==> config.mk <==
export PLATFORM = asap7
export DESIGN_NAME = rst_seq_ctrl
export DESIGN_NICKNAME = d
export VERILOG_FILES = /design/src/rtl/rst_seq_ctrl.sv
export SDC_FILE = /design/constraint.sdc
export NUM_CORES = 1
export LEC_CHECK = 0
export BUFFER_PORTS_ARGS = -buffer_cell BUFx2_ASAP7_75t_R
export CAP_MARGIN = 20
export CORE_MARGIN = 2
export CORE_UTILIZATION = 50
export CORNER = TC
export CTS_CLUSTER_DIAMETER = 8
export DETAILED_ROUTE_END_ITERATION = 8
export PLACE_DENSITY = 0.73
export SYNTH_ARGS = -nofsm -noshare
export SYNTH_HDL_FRONTEND = slang
export SYNTH_SLANG_ARGS = --single-unit
==> constraint.sdc <==
# times in ps, capacitances in fF
create_clock -name clk -period 890 [get_ports clk]
set_clock_uncertainty 20 [all_clocks]
set_input_delay 44.5 -clock clk [delete_from_list [all_inputs] [get_ports clk]]
set_output_delay 44.5 -clock clk [all_outputs]
set_load 2 [all_outputs]
==> src/rtl/rst_seq_ctrl.sv <==
// Reset sequencer for the MIPS pipeline core: synchronizes the board reset, then runs a
// HOLD -> FLUSH -> RUN sequence that a software soft-reset request can re-trigger.
module rst_seq_ctrl #(
    parameter int SYNC_STAGES  = 2,
    parameter int HOLD_CYCLES  = 16,
    parameter int FLUSH_CYCLES = 5,
    parameter int CNT_W        = 32
) (
    input  logic             clk,
    input  logic             rst,
    input  logic             soft_rst_req,
    output logic             soft_rst_ack,
    output logic             core_rst_n,
    output logic             pipe_flush,
    output logic             pc_en,
    output logic             ready,
    output logic [1:0]       state_o,
    output logic [CNT_W-1:0] cycle_cnt
);

    localparam int MAX_CYC = (HOLD_CYCLES > FLUSH_CYCLES) ? HOLD_CYCLES : FLUSH_CYCLES;
    localparam int PH_W    = $clog2(MAX_CYC + 1);
    localparam logic [PH_W-1:0] HOLD_LAST  = PH_W'(HOLD_CYCLES - 1);
    localparam logic [PH_W-1:0] FLUSH_LAST = PH_W'(FLUSH_CYCLES - 1);

    typedef enum logic [1:0] {
        ST_RESET = 2'd0,
        ST_HOLD  = 2'd1,
        ST_FLUSH = 2'd2,
        ST_RUN   = 2'd3
    } state_e;

    // Release is synchronized through the chain; assertion bypasses it via the async clear.
    logic [SYNC_STAGES-1:0] sync_q;
    logic                   sync_n;

    // NOTE: sequential state uses non-blocking assignments so every flop samples pre-edge values.
    always_ff @(posedge clk or negedge rst) begin
        if (!rst) begin
            sync_q <= '0;
        end else begin
            sync_q <= {sync_q[SYNC_STAGES-2:0], 1'b1};
        end
    end

    assign sync_n = sync_q[SYNC_STAGES-1];

    state_e            state_q, state_d;
    logic [PH_W-1:0]   ph_cnt_q, ph_cnt_d;
    logic [CNT_W-1:0]  run_cnt_q, run_cnt_d;
    logic              ack_q, ack_d;
    logic              core_rst_n_q, core_rst_n_d;
    logic              pipe_flush_q, pipe_flush_d;
    logic              run_q, run_d;

    // NOTE: every always_comb output gets a default first, so no path can infer a latch.
    always_comb begin
        state_d  = state_q;
        ph_cnt_d = ph_cnt_q;
        ack_d    = 1'b0;

        unique case (state_q)
            ST_RESET: begin
                if (sync_n) begin
                    state_d  = ST_HOLD;
                    ph_cnt_d = '0;
                end
            end
            ST_HOLD: begin
                if (ph_cnt_q == HOLD_LAST) begin
                    state_d  = ST_FLUSH;
                    ph_cnt_d = '0;
                end else begin
                    ph_cnt_d = ph_cnt_q + PH_W'(1);
                end
            end
            ST_FLUSH: begin
                if (ph_cnt_q == FLUSH_LAST) begin
                    state_d  = ST_RUN;
                    ph_cnt_d = '0;
                end else begin
                    ph_cnt_d = ph_cnt_q + PH_W'(1);
                end
            end
            ST_RUN: begin
                if (soft_rst_req) begin
                    state_d  = ST_HOLD;
                    ph_cnt_d = '0;
                    ack_d    = 1'b1;
                end
            end
            default: begin
                state_d  = ST_RESET;
                ph_cnt_d = '0;
            end
        endcase

        // RUN-cycle counter: zero throughout HOLD, saturating while running.
        run_cnt_d = run_cnt_q;
        if (state_d == ST_HOLD) begin
            run_cnt_d = '0;
        end else if (state_q == ST_RUN && run_cnt_q != '1) begin
            run_cnt_d = run_cnt_q + CNT_W'(1);
        end

        // Outputs decode the next state so the registered values line up with state_o.
        core_rst_n_d = (state_d == ST_FLUSH) || (state_d == ST_RUN);
        pipe_flush_d = (state_d == ST_FLUSH);
        run_d        = (state_d == ST_RUN);
    end

    always_ff @(posedge clk or negedge rst) begin
        if (!rst) begin
            state_q      <= ST_RESET;
            ph_cnt_q     <= '0;
            run_cnt_q    <= '0;
            ack_q        <= 1'b0;
            core_rst_n_q <= 1'b0;
            pipe_flush_q <= 1'b0;
            run_q        <= 1'b0;
        end else begin
            state_q      <= state_d;
            ph_cnt_q     <= ph_cnt_d;
            run_cnt_q    <= run_cnt_d;
            ack_q        <= ack_d;
            core_rst_n_q <= core_rst_n_d;
            pipe_flush_q <= pipe_flush_d;
            run_q        <= run_d;
        end
    end

    assign state_o      = state_q;
    assign soft_rst_ack = ack_q;
    assign core_rst_n   = core_rst_n_q;
    assign pipe_flush   = pipe_flush_q;
    assign pc_en        = run_q;
    assign ready        = run_q;
    assign cycle_cnt    = run_cnt_q;

endmodule

* After elaboration in Yosys (flattened, before gate mapping)
Cells that the tools add are included.
** Storage, ports and cells
- Register bits :: 45
- Latch bits :: 0
- RAM bits :: 0
- Memory bits (read-only) :: 0
- Input port bits :: 3
- Logic and storage cells :: 40
- Memories :: 0
** Cells by class
- $add $sub $neg :: 2
- Multipliers :: 0
- Divide/modulo/power cells :: 0
- Order comparisons :: 0
- Equality and inequality tests :: 11
- Shift-type cells :: 0
- Mux-type cells :: 14
- Bitwise operators :: 0
- Reductions and logical operators :: 5
** Operator list (count)
- 32-bit two-way mux :: 2
- 32-bit by 1-bit adder with 32-bit output (second input constant) :: 1
- 32-bit != test (second input constant) :: 1
- 5-bit two-way mux :: 4
- 5-bit case mux with 4 select lines :: 1
- 2-bit equality test (second input constant) :: 4
- 2-bit two-way mux :: 4
- 2-bit case mux with 4 select lines :: 1
- 5-bit by 1-bit adder with 5-bit output (second input constant) :: 1
- 5-bit by 3-bit equality test with 1-bit output (second input constant) :: 1
- 5-bit by 4-bit equality test with 1-bit output (second input constant) :: 1
- 2-bit by 1-bit equality test with 1-bit output (second input constant) :: 2
- 2-bit != test (second input constant) :: 2
- 2-bit zero test :: 1
- 1-bit two-way mux :: 2
- 2-bit AND reduction :: 1
- 2-bit nonzero test :: 1
- 1-bit logical AND :: 1
- 1-bit logical OR :: 1

* Logic depth before layout (Yosys ltp)
Gate-level depths: netlist of the first run.
- Depth after elaboration :: 5
- Depth in mapped cells :: 9

* Worst setup path before layout of the first run
Ideal clock, no wire load.
- Path kind :: register -> register
- From :: register run_cnt_q[0], in the netlist cycle_cnt[0]
- To :: register run_cnt_q[15], in the netlist cycle_cnt[15]
- Library setup time :: 28.6 ps
- Arrival :: 310.6 ps
- Data required time :: 841.4 ps
- Setup slack :: 530.8 ps
- Stages on the path, launching flop included :: 10
- Path buffers :: 3
- Clock period less this slack :: 359.2 ps
- Path through :: DFFASRHQNx1 > OR4x1 > BUFx6f > OR3x1 > BUFx6f > OR3x1 > OA21x2 > BUFx6f > AO21x1 > OAI21x1
** On the way
- Word-level cells in the longest chain between the ends :: 3
** Ends and longest elaborated chain
- from (decl) :: line 50 : logic [CNT_W-1:0] run_cnt_q, run_cnt_d;
- from (signal assigned) :: line 124 : run_cnt_q <= run_cnt_d;
- 32-bit by 1-bit adder with 32-bit output or 32-bit != test (tied branches) :: line 103, 102
- 32-bit two-way mux or 1-bit logical AND (tied branches) :: line 102 : end else if (state_q == ST_RUN && run_cnt_q != '1) begin
- 32-bit two-way mux or 2-bit nonzero test (tied branches)
Several ways; a longest one is shown, not always the timed one. The select of a mux whose other input is x is not followed.
A chain may end at the register's enable or synchronous reset.

* Worst setup path after layout of the first run
- From :: register run_cnt_q[0], in the netlist cycle_cnt[0]
- To :: register run_cnt_q[26], in the netlist cycle_cnt[26]
The elaborated chain is that of the path after synthesis.

==> results.md, run 1 <==
- Crit path to: cycle_cnt[26]
- Max-slew violation count: 0
- Die X: 12.6 um
- WP buf/inv: 0
- Clock share of power: 0.224
- Fmax: between 2000 and 2500 MHz
- R2R Path Start: cycle_cnt[0]
- Slowest cell on the critical path: DFFASRHQNx1
- ANT nets after route: 0
- Average wire per standard cell: ~1.8 um
- Status: complete, no violations
- Slew @ Worst Pin: ~200 ps
- Reg-to-Reg End: cycle_cnt[26]
- Clock sinks: 44
- DRC Markers: 0
- CP delay by family, top: simple AND/OR/NAND/NOR gates
- Fin crit share: 0.504
- Fillers: slightly above 400
- VDD IR-drop max: approximately 1.2 mV
- Post-synth top area share: 0.450
- Root buf cell: BUFx2
- Die Y: approximately 13 um
- R2R cell count: 6
- Die area: about 160 um^2
- NetSw: approximately 0.063 mW
- P&R area growth vs syn: 16.7%
- Setup TNS: 0 ps
- ANT cells: 0
- R2r setup slk: between 400 and 500 ps
- Crit path DAT: 468 ps
- Critical path launch point: cycle_cnt[0]
- Worst Setup End Kind: flip-flop
- Via density: about 6.5
- Post-CTS setup buffers: 0
- DPL Wire Length: roughly 560 um
- Max incr delay on CP: around 80 ps
- Maximum root-to-sink buffer count: 2
- Slew HR: 0.390
- Synth Register Bits: between 40 and 50
- Ys Warns: 1
- Gate power share: 0.435
- Max-Cap Viols: 0
- GRT Total Usage: 0.0566
- Fin. Hold Viols: 0
- CTS hold repair buffers: 1
- WS Path Type: flip-flop to flip-flop
- WP data required: 909 ps
- Sequential fraction of the synthesis area: 0.450
- Starting Density: 0.519
- Pre-antenna DRT Iters: 4
- Setup repair after global routing missed its margin: false
- WHS: about 2 ps
- Port bufs: 41
- Gpl congestion: 0.569
- Largest cells by area after synthesis: DFFASRHQNx1 45%, INVx1 5.3%, AO21x1 5.0%, OR4x1 5.0%, OR3x1 4.7%
- Mapped Cells: about 270
- Ratio of cells with drive above 1 in the final layout: 0.264
- CTS clock-pin slew for the worst setup and hold paths: about 43 ps
- Commonest non-fill, non-tap cells in the layout: 47 x BUFx2, 45 x INVx1, 45 x TIEHIx1
- FP Rows: 31
- CTS tree: done
- # resized after CTS: 0
- Via Count: 2670
- H-tree levels: 2
- Final min period: roughly 450 ps
- Setup ws final: ~440 ps
- Switching Share: 0.431
- Flop pwr share: 0.341
- Class of the worst hold path: input pin to async pin
- Core footprint: ~71 um^2
- Commonest non-fill, non-tap cell in the layout: BUFx2
- CP Launch Type: flip-flop
- Synth unique cells: 31
- Final nets: 350
- Clock insertion delay at the later pin of the skew report: between 50 and 60 ps
- P_int: 0.0827 mW
- Leak: approximately 31 nW
- Power Density: around 3400 nW/um^2
- Final setup fails: 0
- Vias in the first global route: around 2500
- IO Count: 42
- Iteration-0 DRC count of the detailed router: about 100
- CTS buffer count: 5
- Most frequent CP cell: OR3x1
- First-pass GRT wire length: 1210 um
- Post-Route WL: approximately 740 um
- Crit path depth: 6
- Cell area after synthesis: approximately 37 um^2
- Gr ovfl total: 0
- Crit-path max FO: 20
- CP Cell Sequence: OR4x1, OR3x1, OR3x1, OAI21x1, AND2x4, AO22x2
- Place WS: approximately 450 ps
- Largest net degree at the start of global routing: between 40 and 50
- Post-Syn Area per Cell: between 0.1 and 0.15 um^2
- Yosys top cell by area: DFFASRHQNx1
## worst min path at each step
stage,end,slack [ps],depth (start not counted)
5_1_grt,soft_rst_ack,0.2,3
6_report,cycle_cnt[14],2,1
3_5_place_dp,sync_q[1],27,1
2_1_floorplan,core_rst_n,3,0
4_1_cts,soft_rst_ack,3,3
3_3_place_gp,sync_q[1],27,1
## metrics by stage
stage | utilization | std cells | cell area (um^2) | power, mW
after floorplan | - | 312 | 39.0 | 0.109
after global placement | 0.594 | 401 | 42.4 | 0.114
after detailed placement | 0.594 | 401 | 42.4 | 0.114
after CTS | 0.606 | 410 | 43.3 | 0.146
after global routing | 0.606 | 410 | 43.3 | 0.151
final | 0.606 | 410 | 43.3 | 0.145
## kinds of logic (layout without fill, tap and decap cells)
| family | after synthesis | after routing | share of synthesized area |
|---|---|---|---|
| flip-flops | 44 | 44 | 0.450 |
| AND/OR/NAND/NOR | 90 | 90 | 0.232 |
| other | 1 | 45 | 0.00118 |
| buffers and inverters | 59 | 95 | 0.0908 |
| XOR/XNOR | 5 | 5 | 0.0216 |
| AO/OA/AOI/OAI | 69 | 69 | 0.205 |
## state kept, by name, indices dropped and copies added (netlist names)
signal,count
sync_q,2
soft_rst_ack,1
core_rst_n,1
pc_en,1
cycle_cnt,32
state_o,1
ph_cnt_q,5
pipe_flush,1
## synth_stat cells
library cell	number
INVx1	45
AND2x4	1
AO21x2	1
AND3x1	9
XOR2x2	1
NAND2x1	8
OA211x2	9
BUFx6f	5
BUFx3	1
OR2x2	7
AO21x1	21
AOI21x1	9
AO32x1	1
OAI22x1	1
AO22x2	3
AO32x2	4
DFFASRHQNx1	44
TIEHIx1	1
OR3x1	20
XNOR2x2	4
OA21x2	6
AND5x1	1
OR5x1	2
AND2x2	5
OR2x6	1
OAI21x1	13
NOR2x1	15
AOI221x1	1
BUFx2	8
NOR3x1	3
OR4x1	18
## layer usage
layer / wire [um] / vias up / GRT usage / share of wire
M1: - / 1027 / - / -
M2: 274 / 1473 / 0.125 / 0.37
M3: 369 / 140 / 0.116 / 0.50
M4: 67 / 30 / 0.0199 / 0.091
M5: 23 / 0 / 0.0133 / 0.031
M6: 0 / 0 / 0 / 0
M7: 0 / - / 0 / 0
## area by class of cell
type	instances	area [um^2]	share of cell area
Sequential cell	44	16.7	0.386
Inverter	45	1.97	0.0455
Tap cell	62	1.81	0.0418
Timing Repair Buffer	42	3.06	0.0708
Clock inverter	1	0.0729	0.00169
Tie cell	45	1.97	0.0455
Clock buffer	7	0.714	0.0165
Multi-Input combinational cell	164	17.0	0.393
## power groups by stage
stage / clock network, mW / logic [mW] / registers (mW)
after global routing: 0.0347 / 0.0666 / 0.0501
after floorplan: 0 / 0.0606 / 0.0489
after global placement: 0 / 0.0629 / 0.0509
after CTS: 0.0329 / 0.0635 / 0.0495
after detailed placement: 0 / 0.0631 / 0.0510
final: 0.0325 / 0.0633 / 0.0496
No activity file was read; power rests on OpenSTA's default activity.
==> run 2, diff against run 1 <==
--- a/config.mk
+++ b/config.mk
@@ -12,7 +12,7 @@
 export CORNER = TC
 export CTS_CLUSTER_DIAMETER = 8
 export DETAILED_ROUTE_END_ITERATION = 8
-export PLACE_DENSITY = 0.73
+export PLACE_DENSITY = 0.75
 export SYNTH_ARGS = -nofsm -noshare
 export SYNTH_HDL_FRONTEND = slang
 export SYNTH_SLANG_ARGS = --single-unit
==> constraint.sdc (replaced) <==
# times in ps, capacitances in fF
create_clock -name clk -period 395 [get_ports clk]
set_clock_uncertainty 20 [all_clocks]
set_input_delay 19.75 -clock clk [delete_from_list [all_inputs] [get_ports clk]]
set_output_delay 19.75 -clock clk [all_outputs]
set_load 2 [all_outputs]
==> run 2 against run 1 <==
Worst setup slack worse by 420 ps. Wire length is 2.4% higher. Clock power is 110% higher. Worst hold slack better by 5.0 ps. Final cell count is 4.4% higher. Combinational power is 140% higher. Count of clock-buffer cells in the layout is 1 higher. Register-to-register slack worse by 420 ps. Sequential power is 120% higher. Critical path depth is 1 higher. Critical endpoint is now cycle_cnt[25]. Highest routed layer unchanged.
==> results.md, run 2 (synthesis gave the netlist of run 1 again) <==
- Status: complete, no violations
- Commonest non-fill, non-tap cell in the layout: BUFx2
- Setup TNS: 0 ps
- Post-Route WL: roughly 750 um
- ANT cells: 0
- Die X: between 10 and 15 um
- Setup ws final: approximately 23 ps
- Max FFs per register: 32
- CTS clock-pin slew for the worst setup and hold paths: approximately 38 ps
- Leak: 34.3 nW
- Core footprint: 71.4 um^2
- Fin crit share: 0.943
- DPL Wire Length: around 570 um
- P&R area growth vs syn: 20.6%
- Slew @ Worst Pin: just under 200 ps
- CTS buffer count: 5
- Via Count: ~2800
- Wire length on M3: 367 um
- Max-slew violation count: 0
- DRC Markers: 0
- Worst Setup End Kind: flip-flop
- Crit-path max FO: 8
- Final setup fails: 0
- CP Cell Sequence: OR4x1, OR3x1, BUFx3, OR3x1, OR2x6, OAI21x1, AO32x2
- Power Density: approximately 7300 nW/um^2
- Slowest cell on the critical path: DFFASRHQNx1
- FP Rows: 31
- First-pass GRT wire length: around 1200 um
- Most frequent CP cell: OR3x1
- Gr ovfl total: 0
- Largest net degree at the start of global routing: 45
- Via density: between 6 and 7
- ANT nets after route: 0
- Place WS: roughly 28 ps
- Fmax: about 2700 MHz
- Class of the worst hold path: input pin to flip-flop
- Clock sinks: 44
- IO Count: 42
- WP data required: between 400 and 500 ps
- Ratio of cells with drive above 1 in the final layout: 0.301
- Final min period: approximately 370 ps
- WS Path Type: flip-flop to flip-flop
- Iteration-0 DRC count of the detailed router: just under 80
- Crit path DAT: between 300 and 400 ps
- Die Y: around 13 um
- Final std cells w/o fill: about 430
- M4 wire length: 65 um
- Slew HR: 0.393
- Vias in the first global route: about 2500
- Die area: around 160 um^2
- Final nets: 368
- Max incr delay on CP: ~75 ps
- Wl on M2: about 290 um
- Setup repair after global routing missed its margin: false
- VDD IR-drop max: between 2 and 2.5 mV
- CTS tree: done
- Fin. Hold Viols: 0
- Gpl congestion: ~0.55
- Clock insertion delay at the later pin of the skew report: 55 ps
- GRT Total Usage: 0.0573
- Commonest non-fill, non-tap cells in the layout: 53 x BUFx2, 45 x INVx1, 45 x TIEHIx1
- Maximum root-to-sink buffer count: 2
- Pre-antenna DRT Iters: 4
- Root buf cell: BUFx2
- Port bufs: just over 40
- H-tree levels: 2
- Average wire per standard cell: roughly 1.8 um
- Max-Cap Viols: 0
- Placed cell count: 415
- CP Launch Type: flip-flop
- Starting Density: 0.519
==> run 2: cell count changes in the layout (fill, tap and decap cells not counted), sizes merged <==
cell / before / now
BUF: 49 / 68
INV: 46 / 45
==> run 2: per-layer routing <==
metal	global-route usage	part of all wire	vias up
M1	-	-	1063
M2	0.129	0.39	1571
M3	0.115	0.49	151
M4	0.0194	0.086	30
M5	0.0156	0.035	0
M6	0	0	0
M7	0	0	-
==> run 2: path summary, 6_finish.rpt <==
kind	from	to	slack [ps]	cells after the start
max	cycle_cnt[5]	cycle_cnt[25]	23	7
min	soft_rst_req	pipe_flush	7	5
max reg2reg	cycle_cnt[5]	cycle_cnt[25]	23	7
min reg2reg	sync_q[0]	sync_q[1]	25	1
max in group asynchronous	rst	ph_cnt_q[1]	305	3
min in group asynchronous	rst	cycle_cnt[20]	7	3
==> run 2: cell type report <==
type,instances,area (um^2)
Fill cell,416,26.7
Multi-Input combinational cell,164,17.0
Sequential cell,44,16.7
Timing Repair Buffer,60,4.64
Inverter,45,1.97
Tie cell,45,1.97
Tap cell,62,1.81
Clock buffer,8,0.685
==> run 2: where the power goes <==
group | internal [mW] | switching [mW]
Clock | 0.0263 | 0.0408
Sequential | 0.0971 | 0.0117
Combinational | 0.0626 | 0.0893
==> run 2: through the flow <==
step                total power, mW  area, um^2   util  hold slack [ps]
global placement              0.260        43.7  0.612             26.9
finish                        0.328        44.7  0.626             6.91
global route                  0.341        44.7  0.626             6.22
detailed placement            0.262        43.7  0.612             27.9
floorplan                     0.247        39.0      -            -21.4
CTS                           0.328        44.7  0.626             6.23
==> run 2: repair_timing <==
action | CTS | global route
setup buffers | 0 | 0
hold endpoints to repair | 48 | 0
gates resized for setup | 0 | 0
hold buffers | 5 | 0
==> run 2: worst max-delay path, delay by kind of cell, from the launching register on <==
| kind | cells | cell delay (ps) |
|---|---|---|
| AND/OR/NAND/NOR | 4 | 187 |
| AO/OA/AOI/OAI | 2 | 42 |
| flip-flops | 1 | 75 |
| buffers and inverters | 1 | 30 |
==> run 3, diff against run 2 <==
--- a/config.mk
+++ b/config.mk
@@ -5,6 +5,7 @@
 export SDC_FILE = /design/constraint.sdc
 export NUM_CORES = 1
 export LEC_CHECK = 0
+export ABC_AREA = 1
 export BUFFER_PORTS_ARGS = -buffer_cell BUFx2_ASAP7_75t_R
 export CAP_MARGIN = 20
 export CORE_MARGIN = 2
@@ -12,7 +13,8 @@
 export CORNER = TC
 export CTS_CLUSTER_DIAMETER = 8
 export DETAILED_ROUTE_END_ITERATION = 8
-export PLACE_DENSITY = 0.75
+export PLACE_DENSITY = 0.74
+export SKIP_CTS_REPAIR_TIMING = 1
 export SYNTH_ARGS = -nofsm -noshare
 export SYNTH_HDL_FRONTEND = slang
 export SYNTH_SLANG_ARGS = --single-unit
==> run 3 against run 2 <==
Worst setup slack improved by 0.28 ps. Final cell count rose by 14%. Largest power group unchanged. Clock power grew 5.1%. Critical endpoint is now cycle_cnt[16]. Combinational power rose by 3%. Largest cell class unchanged.
==> results.md, run 3 <==
- ANT cells: 0
- Mapped Cells: about 320
- Class of the worst hold path: input pin to async pin
- Starting Density: 0.519
- Maximum root-to-sink buffer count: 2
- Post-synth top area share: 0.373
- Gr ovfl total: 0
- FP Rows: 34
- Final nets: around 420
- H-tree levels: 2
- Port bufs: 41
- Main synth FF type: DFFASRHQNx1
- Overall Power: ~0.34 mW
- Power Density: about 6500 nW/um^2
- Via density: about 6
- First-pass GRT wire length: 1370 um
- Most instantiated cells after synthesis: 56 x INVx1, 44 x DFFASRHQNx1, 40 x NOR2x1
- Async set or reset register ratio after synthesis: 1.00
- Most common cell in the netlist: INVx1
- Ratio of cells with drive above 1 in the final layout: 0.287
- Clock insertion delay at the later pin of the skew report: around 57 ps
- Via Count: around 3000
- Synth unique cells: 33
- Wire length on M3: between 400 and 500 um
- Root buf cell: BUFx2
- Commonest non-fill, non-tap cell in the layout: INVx1
- Max-slew violation count: 0
- Final setup fails: 0
- Max FFs per register: 32
- Crit-path max FO: 21
- Ys Warns: 1
- Slew HR: 0.565
- Most frequent CP cell: NAND2x2
- Die area: between 150 and 200 um^2
- P&R area growth vs syn: 16.2%
- Pre-antenna DRT Iters: 3
- Slowest cell on the critical path: DFFASRHQNx1
- Average wire per standard cell: between 1.5 and 2 um
- Setup repair after global routing missed its margin: false
- Core footprint: 86.3 um^2
- Reg-to-Reg End: cycle_cnt[16]
- M4 wire length: just over 60 um
- Sequential fraction of the synthesis area: 0.373
- Setup TNS: 0 ps
- R2r setup slk: around 23 ps
- IO Count: 42
- R2R Path Start: ph_cnt_q[0]
- Worst Setup End Kind: flip-flop
- Leak: around 37 nW
- Largest cells by area after synthesis: DFFASRHQNx1 37%, NOR2x1 7.8%, XOR2x2 7.2%, NAND2x1 6.6%, OAI22x1 6.2%
- Largest net degree at the start of global routing: 45
- CP Launch Type: flip-flop
- Gpl congestion: 0.543
- Status: complete, no violations
- CTS tree: done
- Final min period: ~370 ps
- Cell area after synthesis: between 40 and 50 um^2
- Post-Syn Area per Cell: roughly 0.14 um^2
- Placed cell count: about 470
- Fin crit share: 0.942
- Top Metal Used: M5
- Iteration-0 DRC count of the detailed router: around 50
- CP Cell Sequence: NOR2x1, NAND3x1, OAI21x1, AOI21x1, NAND2x2, NAND2x2, OAI22x1
- ANT nets after route: 0
- WS Path Type: flip-flop to flip-flop
- Synth Register Bits: 44
- VDD IR-drop max: roughly 2.7 mV
- Clock sinks: 44
- Slew @ Worst Pin: 139 ps
- Design Area, Final: between 50 and 60 um^2
- R2R cell count: 7
- CTS clock-pin slew for the worst setup and hold paths: roughly 43 ps
- Commonest non-fill, non-tap cells in the layout: 56 x INVx1, 55 x BUFx2, 45 x TIEHIx1
- Crit path DAT: approximately 400 ps
- Die Y: ~13 um
- Post-Route WL: just over 800 um
- Final std cells w/o fill: 490
- DPL Wire Length: 647 um
- Die X: 13.5 um
- Vias in the first global route: between 2000 and 3000
- GRT Total Usage: 0.0570
- Max incr delay on CP: 79 ps
- Yosys top cell by area: DFFASRHQNx1
- DRC Markers: 0
- Fin. Hold Viols: 0
- Wl on M2: ~330 um
- Max-Cap Viols: 0
- CTS buffer count: 5
- WP data required: about 420 ps
- Post-Place Cell Area: roughly 51 um^2
- Fmax: around 2700 MHz
-- run 3: cell count changes in the layout (fill, tap and decap cells not counted), moves of 7 or more --
| cell | previous run | this run |
|---|---|---|
| OR2x2 | 7 | 0 |
| OA211x2 | 9 | 1 |
| INVx1 | 45 | 56 |
| NAND2x1 | 8 | 34 |
| NAND3x1 | 0 | 12 |
| AO21x1 | 21 | 7 |
| OAI22x1 | 1 | 19 |
| NOR2x1 | 15 | 40 |
| INVx2 | 0 | 7 |
| OR4x1 | 18 | 1 |
| OR3x1 | 20 | 1 |
| XOR2x2 | 1 | 20 |
-- run 3: worst max-delay path: cells and delay by family, from the launching register on --
kind / cells / cell delay [ps]
simple gates: 4 / 173
compound gates: 3 / 82
flops: 1 / 79
-- run 3: area by class of cell --
| cell class | instances | area, um^2 |
|---|---|---|
| fill | 492 | 34.2 |
| multi-input combinational | 203 | 23.4 |
| clock inverter | 1 | 0.0729 |
| tap | 68 | 1.98 |
| tie | 45 | 1.97 |
| sequential | 44 | 16.7 |
| timing repair buffer | 56 | 4.18 |
| clock buffer | 7 | 0.642 |
| inverter | 66 | 3.09 |
-- run 3: worst max-delay path by stage --
stage                 startpoint             to  slack (ps)  depth (start not counted)
floorplan           cycle_cnt[0]  cycle_cnt[25]          44                          9
global placement      core_rst_n   cycle_cnt[1]          35                          7
detailed placement    core_rst_n  cycle_cnt[16]          31                          7
CTS                   core_rst_n  cycle_cnt[16]          24                          7
global route         ph_cnt_q[0]  cycle_cnt[16]           6                          7
finish               ph_cnt_q[0]  cycle_cnt[16]          23                          7
-- run 3: through the flow --
step | hold WS (ps) | util | setup WS [ps]
floorplan | -21.4 | - | 44.4
global route | 3.32 | 0.603 | 5.53
CTS | -42.4 | 0.596 | 24.4
finish | 3.04 | 0.603 | 22.8
global placement | 26.7 | 0.588 | 35.1
detailed placement | 27.5 | 0.588 | 30.7
-- run 3: metal layers --
metal  global-route usage  vias to the layer above
M1                      -                     1155
M2                  0.127                     1609
M3                  0.118                      135
M4                 0.0198                       26
M5                 0.0126                        0
M6                      0                        0
M7                      0                        -
-- run 3: cell families (layout without fill, tap and decap cells) --
logic type      count (synthesis)  count (layout)  share of synthesized area
compound gates                 59              59                      0.161
simple gates                  123             123                      0.287
flops                          44              44                      0.373
buf+inv                        75             130                      0.104
xor+xnor                       21              21                     0.0752
other cells                     1              45                   0.000977
-- run 3: power breakdown --
part | total (mW) | internal, mW | switching [mW]
sequential | 0.112 | 0.0971 | 0.0148
clock | 0.0705 | 0.0270 | 0.0434
combinational | 0.156 | 0.0513 | 0.105
